File: src/rtl/fetch_unit.sv
// rtl/fetch_unit.sv - MIPS instruction fetch stage: PC, imem req/ack handshake, next-PC select.
// Optional target alignment fault checking is enabled with FETCH_ALIGN_CHECK_EN.
module fetch_unit #(
    parameter logic [31:0] RESET_PC = 32'h0000_0000
) (
    input  logic        clk,
    input  logic        rst,
    output logic        imem_req,
    output logic [31:0] imem_addr,
    input  logic        imem_ack,
    input  logic [31:0] imem_rdata,
    output logic [31:0] instr,
    output logic [31:0] instr_pc,
    output logic [31:0] instr_pc_plus4,
    output logic        instr_valid,
    input  logic        instr_ready,
    input  logic        redirect_valid,
    input  logic [31:0] redirect_pc,
    output logic        misalign_err
);

`ifdef FETCH_ALIGN_CHECK_EN
    typedef enum logic [1:0] {ST_FETCH, ST_HOLD, ST_ERR} state_t;
`else
    typedef enum logic [1:0] {ST_FETCH, ST_HOLD} state_t;
`endif

    state_t      state_q, state_d;
    logic [31:0] pc_q, pc_d;
    logic        req_q, req_d;
    logic [31:0] instr_q, instr_d;
    logic [31:0] ipc_q, ipc_d;
    logic [31:0] target_pc;

    assign target_pc = redirect_valid ? (redirect_pc & 32'hFFFF_FFFC) : pc_q + 32'd4;

    always_ff @(posedge clk or posedge rst) begin
        if (rst) begin
            state_q <= ST_FETCH;
            pc_q    <= RESET_PC;
            req_q   <= 1'b0;
            instr_q <= 32'h0000_0000;
            ipc_q   <= RESET_PC;
        end else begin
            state_q <= state_d;
            pc_q    <= pc_d;
            req_q   <= req_d;
            instr_q <= instr_d;
            ipc_q   <= ipc_d;
        end
    end

    always_comb begin
        state_d = state_q;
        pc_d    = pc_q;
        req_d   = req_q;
        instr_d = instr_q;
        ipc_d   = ipc_q;
        case (state_q)
            ST_FETCH: begin
                req_d = 1'b1;
                // An ack only counts against a request that is actually on the bus.
                if (req_q && imem_ack) begin
                    instr_d = imem_rdata;
                    ipc_d   = pc_q;
                    req_d   = 1'b0;
                    state_d = ST_HOLD;
                end
            end
            ST_HOLD: begin
                req_d = 1'b0;
                if (instr_ready) begin
`ifdef FETCH_ALIGN_CHECK_EN
                    if (redirect_valid && (redirect_pc[1:0] != 2'b00)) begin
                        state_d = ST_ERR;
                    end else begin
                        pc_d    = target_pc;
                        req_d   = 1'b1;
                        state_d = ST_FETCH;
                    end
`else
                    pc_d    = target_pc;
                    req_d   = 1'b1;
                    state_d = ST_FETCH;
`endif
                end
            end
            default: begin
                req_d = 1'b0;
            end
        endcase
    end

    assign imem_req       = req_q;
    assign imem_addr      = pc_q;
    assign instr          = instr_q;
    assign instr_pc       = ipc_q;
    assign instr_pc_plus4 = ipc_q + 32'd4;
    assign instr_valid    = (state_q == ST_HOLD);
`ifdef FETCH_ALIGN_CHECK_EN
    assign misalign_err   = (state_q == ST_ERR);
`else
    assign misalign_err   = 1'b0;
`endif

endmodule

File: config.mk
export PLATFORM = asap7
export DESIGN_NAME = fetch_unit
export DESIGN_NICKNAME = d
export VERILOG_FILES = /design/src/rtl/fetch_unit.sv
export SDC_FILE = /design/constraint.sdc
export NUM_CORES = 1
export LEC_CHECK = 0
export BUFFER_PORTS_ARGS = -buffer_cell BUFx2_ASAP7_75t_R
export CELL_PAD_IN_SITES_DETAIL_PLACEMENT = 0
export CELL_PAD_IN_SITES_GLOBAL_PLACEMENT = 2
export CORE_MARGIN = 1.5
export CORE_UTILIZATION = 33
export CORNER = TC
export DETAILED_ROUTE_END_ITERATION = 8
export GPL_ROUTABILITY_DRIVEN = 0
export GPL_TIMING_DRIVEN = 0
export PLACE_DENSITY = 0.81
export REMOVE_ABC_BUFFERS = 1
export SETUP_SLACK_MARGIN = 40.0
export SYNTH_ARGS = -nofsm -noshare
export SYNTH_HDL_FRONTEND = slang
export SYNTH_SLANG_ARGS = --single-unit
File: constraint.sdc
# times in ps, capacitances in fF
create_clock -name clk -period 360 [get_ports clk]
set_clock_uncertainty 5 [all_clocks]
set_input_delay 36 -clock clk [delete_from_list [all_inputs] [get_ports clk]]
set_output_delay 36 -clock clk [all_outputs]
set_load 10 [all_outputs]
# ---- After elaboration in Yosys (flattened, before gate mapping)
# Cells that the tools add are included.
dict set report word_totals {
  output_inout_bits 131
  word_cells 23
  regBits 99
}
dict set report classes {
  n_mux 7
  n_reduce_logical 6
  n_eq_ne 3
  n_addsub 2
}
# op count
set op_table {}
lappend op_table {{$add A32 B3 Y32 const B} 2}
lappend op_table {{$mux W32} 1}
lappend op_table {{$mux W2} 2}
lappend op_table {{$pmux W2 S2} 1}
lappend op_table {{$reduce_and A2 Y1} 2}
lappend op_table {{$reduce_and A3 Y1} 1}
lappend op_table {{$eq A2 B1 Y1 const B} 1}
lappend op_table {{$logic_not A2 Y1} 1}
lappend op_table {{$mux W1} 2}
lappend op_table {{$ne A2 B1 Y1 const B} 1}
lappend op_table {{$ne A2 B2 Y1 const B} 1}
lappend op_table {{$pmux W1 S2} 1}
lappend op_table {{$reduce_bool A2 Y1} 1}
lappend op_table {{$logic_and A1 B1 Y1} 1}

# ---- Depth between registers and ports, before layout
# Gate-level depths: netlist of run 1.
dict set report depth {
  depth_word 3
  ltp_mapped 7
  mapped_depth_nobuf 4
}

# ---- Worst setup path before layout of run 1
# OpenSTA, ideal clock, no wires.
dict set report synth_path {
  path_type {flip-flop to output port}
  start {register ipc_q[2], in the netlist instr_pc[2]}
  end {output instr_pc_plus4[19]}
  t_required_ps 319.0
  slack_ps -32.1
  path_stages_with_launch 6
  t_arrival_ps 351.1
  cell_sequence {DFFASRHQNx1 OR5x1 OR4x1 BUFx3 OR5x1 XNOR2x1}
}
dict set report synth_via {
  elab_chain_len 1
}
# element line_no
set synth_rtl {}
lappend synth_rtl {{start, declared} 32} ;# logic [31:0] ipc_q, ipc_d;
lappend synth_rtl {{start signal, assigned} 49} ;# ipc_q <= ipc_d;
lappend synth_rtl {{$add A32 B3 Y32} 98} ;# assign instr_pc_plus4 = ipc_q + 32'd4;
lappend synth_rtl {{end, declared} 14} ;# output logic [31:0] instr_pc_plus4,
# No other way between the ends.

# ---- Worst setup path in the final report of run 1
dict set report layout_path {
  start {register ipc_q[4], in the netlist instr_pc[4]}
  end {output instr_pc_plus4[12]}
}
# The elaborated chain is that of the path after synthesis.

==> results of run 1 <==
==> worst max-delay path: stages (launching register included) <==
cell and delay (ps):
DFFASRHQNx1 70, OR5x2 69, OR4x2 66, OR3x1 39, XNOR2x2 32, BUFx6f 22
==> cell type report <==
type | instances | area share [%]
clock buffer | 9 | 0.786
clock inverter | 7 | 1.21
inverter | 103 | 3.90
multi-input combinational | 395 | 35.6
sequential | 94 | 30.5
tap | 118 | 2.94
tie | 101 | 3.78
timing repair buffer | 288 | 21.3
==> what timing repair did <==
action                     in CTS  in global routing
hold buffers                   60                  0
pin swaps                      24                 15
gates cloned                    4                  0
setup endpoints to repair     112                 29
resized for setup              86                  1
hold endpoints to repair       81                  0
setup buffers                  22                  7
==> how the worst max path moves through the flow <==
stage                                      to  slack [ps]  cells past startpoint
detailed placement  imem_addr[24]$_DFFE_PP0P_        -146                      4
floorplan                instr[2]$_DFFE_PP0P_        -160                      4
global route               instr_pc_plus4[26]         -62                      5
CTS                        instr_pc_plus4[26]         -54                      5
global placement         instr[2]$_DFFE_PP0P_        -265                      3
finish                     instr_pc_plus4[12]         -51                      5
==> stage by stage <==
| stage | instances | TNS, ps |
|---|---|---|
| 3_5_place_dp | 1006 | -6661 |
| 4_1_cts | 1108 | -1050 |
| 3_3_place_gp | 997 | -22993 |
| 6_report | 1115 | -1001 |
| 2_1_floorplan | 689 | -12142 |
| 5_1_grt | 1115 | -1255 |
==> power by group <==
part           total (µW)  internal, µW  leakage (µW)  switching (µW)
Clock                 187          59.5       0.00207             128
Sequential            653           522        0.0172             131
Combinational        1850           633        0.0677            1220
==> metal layers <==
| layer | track usage (%) | up-vias | routed length, µm |
|---|---|---|---|
| M3 | 15.4 | 453 | 1150 |
| M7 | 0 | - | 0 |
| M6 | 0 | 0 | 0 |
| M5 | 2.83 | 0 | 120 |
| M2 | 19.0 | 3923 | 1010 |
| M1 | - | 2757 | - |
| M4 | 2.32 | 124 | 221 |
==> cell families after synthesis <==
logic type             Yosys count  synth area share [%]
flip-flops                      94                  41.7
AND/OR/NAND/NOR                221                  24.6
AO/OA/AOI/OAI                  148                  19.4
buffers and inverters          157                  10.0
other                            2                 0.102
XOR/XNOR                        22                  4.17
==> layout by cell type, fill, tap and decap left out, types with 3 or more instances in the layout <==
cell         Yosys  layout
OR4x1           34      33
AO21x1          21      21
BUFx4            0       9
NOR2x1           3       3
TIELOx1          1       7
OA31x2           5       5
OR2x2           43      43
OA21x2          72      72
AOI21x1          6       6
AND3x1           6       6
NAND2x1         34      34
INVx1          103     100
OAI21x1         21      21
AO32x1           6       6
BUFx6f           0      27
OR4x2            0       4
BUFx10           0       4
OR5x1           15      13
TIEHIx1          1      94
DFFASRHQNx1     94      94
XNOR2x2         19      19
BUFx2           49     223
NOR3x1           6       6
AND4x1           9       9
OR3x1           51      48
OAI22x1          8       8
BUFx3            4      29
AND2x2          18      18
OR3x2            0       3
OA211x2          3       3
==> flip-flops by register name (all words and copies together), names as in the netlist <==
name       flops
instr         32
state_q        1
imem_addr     30
imem_req       1
instr_pc      30
==> impl_metrics.ini, run 1 <==
[timing]
max_freq_ghz = 2.43
finalCritPeriodShare_pct = 114
layout_setup_ws_ps = -51.4
slew_headroom_pct = 46.4
hold_ws_ps = 6.63
hold_viol = 0
finalSetupViolations = 24
rsz0062_at_grt = yes
finalCriticalPeriod_ps = 411
timing.final.max_slew_violations = 0
timing_worst_slew_pin_value_ps = 171

[placement]
placement.cell_area_um2 = 105
place_worst_setup_slack_ps = -146
place.detailed.hpwl_um = 1770
port-buffer-count = 190

[synth]
synth-warning-count = 1
ys_seq_elements = 94
post_synth_main_area_contributors = DFFASRHQNx1 42%, OA21x2 8.6%, INVx1 5.3%
synth_top_area_share_pct = 41.7
syn-cell-area_um2 = 85.4
yosys.cell_count.top_type = INVx1
synth_flop_cell = DFFASRHQNx1
synthArstFlopShare_pct = 100
synth.avg_cell_area_um2 = 0.133
syn_inst = 644
yosysSeqAreaShare_pct = 41.7
post-synth-top-area-cell = DFFASRHQNx1
yosysUniqueCellTypes = 33
post_synth_most_frequent_cells = 103 x INVx1, 94 x DFFASRHQNx1, 72 x OA21x2

[flow_run]
drv_cap = 0

[power]
ir_worst_vdd_uv = 9510
leakage_uw = 0.0870
cellPowerDensity_nw_per_um2 = 23000
finalPower_uw = 2690

[cts]
cts_buffer_depth = 2
numClockSinks = 94
tritoncts = done
clkTransAtPathRegs_ps = 34
htreeDepth = 3
insertion_delay_ps = 70
cts_bufs_inserted = 9
ctsRootBufferMaster = BUFx4

[min_path]
holdPathStages = 5
min-delay-start = redirect_pc[5]
worst_hold_path_type = primary input to register
worst_hold_path.endpoint = imem_addr[5]$_DFFE_PP0P_

[detailed_routing]
iteration_0_drc_count_of_the_detailed_router = 143
remaining_drc_errors = 0
ant_nets = 0
avgRoutedWirePerCell_um = 2.25
routed_vias_inst = 6.51
sum_of_routed_wire_length_over_all_layers_um = 2510
num_vias = 7257
dr.pass1.iters = 4

[die]
core-area_um2 = 255
die_height_um = 19.1
initial_cell_density_of_the_core_pct = 33.4
die_area_um2 = 364
die-width_um = 19.1
pin_count = 200
placementRows = 59

[critical_path]
critical_path.endpoint_type = output port
critical_path.startpoint_type = register
worstPathRequired_ps = 319
r2r_setup_slack_ps = 43
worst_ep_arrival_time_ps = 370
r2r-start = imem_addr[7]$_DFFE_PP0P_
worst-setup-path-type = register to output port
critical_path.max_fanout = 8
critPathLaunch = instr_pc[4]$_DFFE_PP0P_
depth_of_the_worst_register_to_register_path = 5
timing.rr.end = imem_addr[24]$_DFFE_PP0P_

[cells_and_area]
drive_above_1_share_pct = 48.0
num-fill-cells = 1386
multi_input_combinational_cell_area_um2 = 41.7
area_growth_pct = 37.0
final_util_pct = 45.8
fin_nets = 1061
final-seq-area_um2 = 35.6
antenna_cells = 0
postLayoutCellArea_um2 = 117

[grt]
grt_max_degree = 38
grt_pass1_wl_um = 3730
gr-total-overflow = 0
grt_usage_pct = 8.07
grt_pass1_vias = 6519

[outcome]
failed_checks = setup timing
result_of_the_run = complete, but fails checks
(Power assumes the default switching activity.)
==> run 2: changes to the inputs <==
--- a/config.mk
+++ b/config.mk
@@ -13,7 +13,7 @@
 export CORNER = TC
 export DETAILED_ROUTE_END_ITERATION = 8
 export GPL_ROUTABILITY_DRIVEN = 0
-export GPL_TIMING_DRIVEN = 0
+export GPL_TIMING_DRIVEN = 1
 export PLACE_DENSITY = 0.81
 export REMOVE_ABC_BUFFERS = 1
 export SETUP_SLACK_MARGIN = 40.0
==> impl_metrics.ini, run 2 (synthesis gave the netlist of run 1 again) <==
[cts]
cts_buffer_depth = 2
tritoncts = done
htreeDepth = 3
cts_bufs_inserted = 9
numClockSinks = 94
insertion_delay_ps = 70
ctsRootBufferMaster = BUFx4
clkTransAtPathRegs_ps = 33

[detailed_routing]
ant_nets = 0
routed_vias_inst = 6.41
avgRoutedWirePerCell_um = 2.13
sum_of_routed_wire_length_over_all_layers_um = 2400
dr.pass1.iters = 3
num_vias = 7215
remaining_drc_errors = 0
iteration_0_drc_count_of_the_detailed_router = 166

[critical_path]
critical_path.endpoint_type = output port
critical_path.startpoint_type = register
worst_ep_arrival_time_ps = 374
worst-setup-path-type = register to output port
r2r_setup_slack_ps = 55
critical_path.max_fanout = 7
depth_of_the_worst_register_to_register_path = 5
worstPathRequired_ps = 319

[timing]
timing_worst_slew_pin_value_ps = 120
hold_viol = 0
finalCritPeriodShare_pct = 115
timing.final.max_slew_violations = 0
finalCriticalPeriod_ps = 415
finalSetupViolations = 22
hold_ws_ps = 2.17
layout_setup_ws_ps = -54.7
rsz0062_at_grt = yes
slew_headroom_pct = 62.6
fin_tns_setup_ps = -885
max_freq_ghz = 2.41

[cells_and_area]
highest_count_cells_in_the_layout_ignoring_fill_and_taps = 223 x BUFx2, 101 x INVx1, 94 x DFFASRHQNx1, 94 x TIEHIx1, 72 x OA21x2
num-fill-cells = 1399
final-seq-area_um2 = 35.6
drive_above_1_share_pct = 48.0
layout_commonest_cell = BUFx2
area_growth_pct = 36.5
fin_nets = 1072
multi_input_combinational_cell_area_um2 = 41.1
antenna_cells = 0
largest_register_ffs = 32
fin_cells = 1126

[placement]
place.detailed.hpwl_um = 1810
place_worst_setup_slack_ps = 13.1
port-buffer-count = 190
placed_cells_incl_taps = 1039

[grt]
grt.busiest_layer = M2
gr-usage-m2_pct = 18.2
globalRoutem4Util_pct = 2.44
gr-total-overflow = 0
grt_pass1_vias = 6562
grt_util_m3_pct = 14.8
grt_usage_pct = 7.76
grt_pass1_wl_um = 3640
grt_max_degree = 65

[die]
die-width_um = 19.1
core-area_um2 = 255
die_height_um = 19.1
initial_cell_density_of_the_core_pct = 33.4
placementRows = 59
die_area_um2 = 364
pin_count = 200

[power]
cellPowerDensity_nw_per_um2 = 23200
leakage_uw = 0.0866
ir_worst_vdd_uv = 9100

[outcome]
result_of_the_run = complete, but fails checks
failed_checks = setup timing

[min_path]
holdPathStages = 4
worst_hold_path_type = primary input to register

[flow_run]
drv_cap = 0
run 2: cell types whose count changed in the layout (fill, tap and decap cells not counted), sizes merged:
| cell | delta |
|---|---|
| BUF | +15 |
| OR4 | -3 |
| CKINVDC | -1 |
| INV | +1 |
| NAND2 | -1 |
run 2: path summary, 6_finish.rpt:
kind	startpoint	to
hold / removal	redirect_pc[17]	imem_addr[17]$_DFFE_PP0P_
setup / recovery	instr_pc[20]$_DFFE_PP0P_	instr_pc_plus4[26]
hold reg to reg	imem_addr[7]$_DFFE_PP0P_	imem_addr[7]$_DFFE_PP0P_
setup reg to reg	imem_addr[14]$_DFFE_PP0P_	imem_addr[25]$_DFFE_PP0P_
min in group asynchronous	rst	instr[21]$_DFFE_PP0P_
max in group asynchronous	rst	instr_pc[23]$_DFFE_PP0P_
run 2: what timing repair did:
item                       4_1_cts  5_1_grt
setup endpoints to repair       26       31
pin swaps                       11       11
gates cloned                     2        0
setup buffers                    6        3
hold endpoints to repair        82        2
hold buffers                    58        2
resized for setup               83        3
run 2: cell type report:
cell class / count / share of cell area [%]
clock buffers: 9 / 0.788
inverters: 103 / 3.90
well taps: 118 / 2.95
repair buffers: 303 / 21.6
tie cells: 101 / 3.79
flip-flops and latches: 94 / 30.6
clock inverters: 7 / 1.09
multi-input cells: 391 / 35.3
run 2: critical path, stage by stage (launching register included):
cell         delay [ps]
DFFASRHQNx1          65
OR5x1                65
OR5x1                72
OR4x1                50
XNOR2x1              26
BUFx6f               25
run 2: layer usage:
metal,routed length [µm],up-vias
M1,-,2770
M6,0,0
M2,970,3910
M5,104,0
M3,1100,422
M4,217,113
M7,0,-
run 2: metrics by stage:
stage	cell area, µm²	power [µW]	utilization (%)
5_1_grt	117	2800	45.6
3_5_place_dp	107	2430	41.9
6_report	117	2710	45.6
4_1_cts	116	2720	45.4
2_1_floorplan	85.7	2010	-
3_3_place_gp	107	2430	41.9
run 2: power by group:
group          total (µW)  switching, µW  internal [µW]
combinational        1890           1240            647
clock                 193            132           61.7
sequential            630            108            522
==> run 3: changes to the inputs <==
--- a/config.mk
+++ b/config.mk
@@ -9,12 +9,13 @@
 export CELL_PAD_IN_SITES_DETAIL_PLACEMENT = 0
 export CELL_PAD_IN_SITES_GLOBAL_PLACEMENT = 2
 export CORE_MARGIN = 1.5
-export CORE_UTILIZATION = 33
+export CORE_UTILIZATION = 30
 export CORNER = TC
+export CTS_CLUSTER_SIZE = 25
 export DETAILED_ROUTE_END_ITERATION = 8
 export GPL_ROUTABILITY_DRIVEN = 0
 export GPL_TIMING_DRIVEN = 1
-export PLACE_DENSITY = 0.81
+export PLACE_DENSITY = 0.78
 export REMOVE_ABC_BUFFERS = 1
 export SETUP_SLACK_MARGIN = 40.0
 export SYNTH_ARGS = -nofsm -noshare
==> constraint.sdc (replaced) <==
# times in ps, capacitances in fF
create_clock -name clk -period 370 [get_ports clk]
set_clock_uncertainty 5 [all_clocks]
set_input_delay 37 -clock clk [delete_from_list [all_inputs] [get_ports clk]]
set_output_delay 37 -clock clk [all_outputs]
set_load 10 [all_outputs]
==> impl_metrics.ini, run 3 (synthesis gave the netlist of run 1 again) <==
[outcome]
result_of_the_run = complete, but fails checks
failed_checks = setup timing

[cells_and_area]
drive_above_1_share_pct = 47.9
fin_nets = 1072
num-fill-cells = 1543
area_growth_pct = 37.2
largest_register_ffs = 32
antenna_cells = 0
layout_commonest_cell = BUFx2
highest_count_cells_in_the_layout_ignoring_fill_and_taps = 223 x BUFx2, 101 x INVx1, 94 x DFFASRHQNx1, 94 x TIEHIx1, 72 x OA21x2

[cts]
ctsRootBufferMaster = BUFx4
numClockSinks = 94
insertion_delay_ps = 69
tritoncts = done
clkTransAtPathRegs_ps = 33
cts_buffer_depth = 2
htreeDepth = 3
cts_bufs_inserted = 9

[critical_path]
cpMaxStageDelayCell = OR5x1
timing.rr.end = imem_addr[25]$_DFFE_PP0P_
worstPathRequired_ps = 328
worst-setup-path-type = register to output port
slowest_cell_delay_on_critical_path_ps = 69
r2r_setup_slack_ps = 54
critical_path.endpoint = instr_pc_plus4[26]
critical_path.n_buffers_inverters = 1
critical_path.max_fanout = 7
path_common_cell = OR5x1
r2r-start = imem_addr[15]$_DFFE_PP0P_
depth_of_the_worst_register_to_register_path = 5
critical_path_depth = 5
crit_path_cell_trace = OR5x1 -> OR5x1 -> OR4x1 -> XNOR2x1 -> BUFx6f
critical_path.endpoint_type = output port
critPathLaunch = instr_pc[20]$_DFFE_PP0P_
worst_ep_arrival_time_ps = 372
path_delay_family = simple AND/OR/NAND/NOR gates
critical_path.startpoint_type = register

[timing]
rsz0062_at_grt = yes
finalCriticalPeriod_ps = 414
fin_tns_setup_ps = -703
timing.final.max_slew_violations = 0
hold_viol = 0
slew_headroom_pct = 47.5
finalCritPeriodShare_pct = 112
hold_ws_ps = 4.13
timing_worst_slew_pin_value_ps = 168
max_freq_ghz = 2.42
finalSetupViolations = 22
layout_setup_ws_ps = -44.0

[die]
die_area_um2 = 395
die_height_um = 19.9
core-area_um2 = 282
pin_count = 200
placementRows = 62
initial_cell_density_of_the_core_pct = 30.3
die-width_um = 19.9

[placement]
port-buffer-count = 190
place.detailed.hpwl_um = 1820

[detailed_routing]
ant_nets = 0
dr.pass1.iters = 4
remaining_drc_errors = 0
iteration_0_drc_count_of_the_detailed_router = 133
routed_vias_inst = 6.39
avgRoutedWirePerCell_um = 2.15
num_vias = 7236
sum_of_routed_wire_length_over_all_layers_um = 2430

[flow_run]
drv_cap = 0

[grt]
gr-total-overflow = 0
grt_pass1_vias = 6551
grt_max_degree = 93
grt_usage_pct = 7.28
grt_pass1_wl_um = 3630

[min_path]
worst_hold_path_type = primary input to register

[power]
p_clk_share_pct = 6.8
ir_worst_vdd_uv = 8100
combPwrFrac_pct = 69.9
leakage_uw = 0.0877
cellPowerDensity_nw_per_um2 = 22500
part_of_the_power_in_registers_pct = 23.2
total_switching_power_uw = 1430
power.internal_uw = 1200
switching_share_pct = 54.5
[run 3: changes by cell type in the layout (fill, tap and decap cells not counted), sizes merged]
cell | previous run | this run
INV | 108 | 107
CKINVDC | 2 | 3
[run 3: what timing repair did]
| item | CTS | global route |
|---|---|---|
| setup buffers | 5 | 8 |
| resized for setup | 77 | 10 |
| pin swaps | 14 | 8 |
| hold endpoints to repair | 93 | 4 |
| cloned | 0 | 1 |
| hold buffers | 57 | 2 |
| endpoints found under the setup margin | 25 | 26 |
[run 3: how the worst min path moves through the flow]
stage / from / end / slack [ps] / cells after the start
5_1_grt: redirect_pc[6] / imem_addr[6]$_DFFE_PP0P_ / 0.4 / 3
4_1_cts: rst / instr[31]$_DFFE_PP0P_ / 0.5 / 3
2_1_floorplan: redirect_valid / imem_addr[4]$_DFFE_PP0P_ / 39 / 2
6_report: redirect_pc[17] / imem_addr[17]$_DFFE_PP0P_ / 4 / 4
3_5_place_dp: redirect_pc[3] / imem_addr[3]$_DFFE_PP0P_ / 59 / 3
3_3_place_gp: redirect_pc[3] / imem_addr[3]$_DFFE_PP0P_ / 59 / 3
[run 3: final cells by class]
class | instances | area [µm²] | share of cell area (%)
sequential | 94 | 35.6 | 30.4
clock buffer | 9 | 0.919 | 0.784
inverter | 103 | 4.55 | 3.88
tap | 124 | 3.62 | 3.09
clock inverter | 7 | 1.39 | 1.18
multi-input combinational | 391 | 41.1 | 35.1
timing repair buffer | 303 | 25.5 | 21.8
tie | 101 | 4.42 | 3.77
[run 3: stage by stage]
step / std cells / area (µm²) / utilization (%) / power [µW] / setup slack (ps)
after floorplan: 689 / 85.7 / - / 1960 / -150
after global placement: 1043 / 107 / 38.0 / 2370 / 10.5
after detailed placement: 1043 / 107 / 38.0 / 2370 / 12.0
after CTS: 1121 / 116 / 41.1 / 2630 / -46.9
after global routing: 1132 / 117 / 41.5 / 2720 / -57.1
final: 1132 / 117 / 41.5 / 2630 / -44.0
[run 3: power groups by stage]
stage          Combinational, µW  Clock, µW  Sequential, µW
4_1_cts                     1840        184             612
6_report                    1840        179             611
5_1_grt                     1900        194             621
2_1_floorplan               1310          0             650
3_5_place_dp                1740          0             624
3_3_place_gp                1750          0             622
[run 3: metal layers]
| layer | routed length, µm | track usage, % | vias to the layer above |
|---|---|---|---|
| M7 | 0 | 0 | - |
| M6 | 0 | 0 | 0 |
| M5 | 102 | 2.41 | 0 |
| M4 | 204 | 2.12 | 110 |
| M3 | 1100 | 13.6 | 419 |
| M2 | 1020 | 17.6 | 3936 |
| M1 | - | - | 2771 |
[run 3: tightest hold or removal path, stage by stage]
cell	delay, ps
BUFx2	15
BUFx2	18
OAI22x1	11
AOI211x1	17
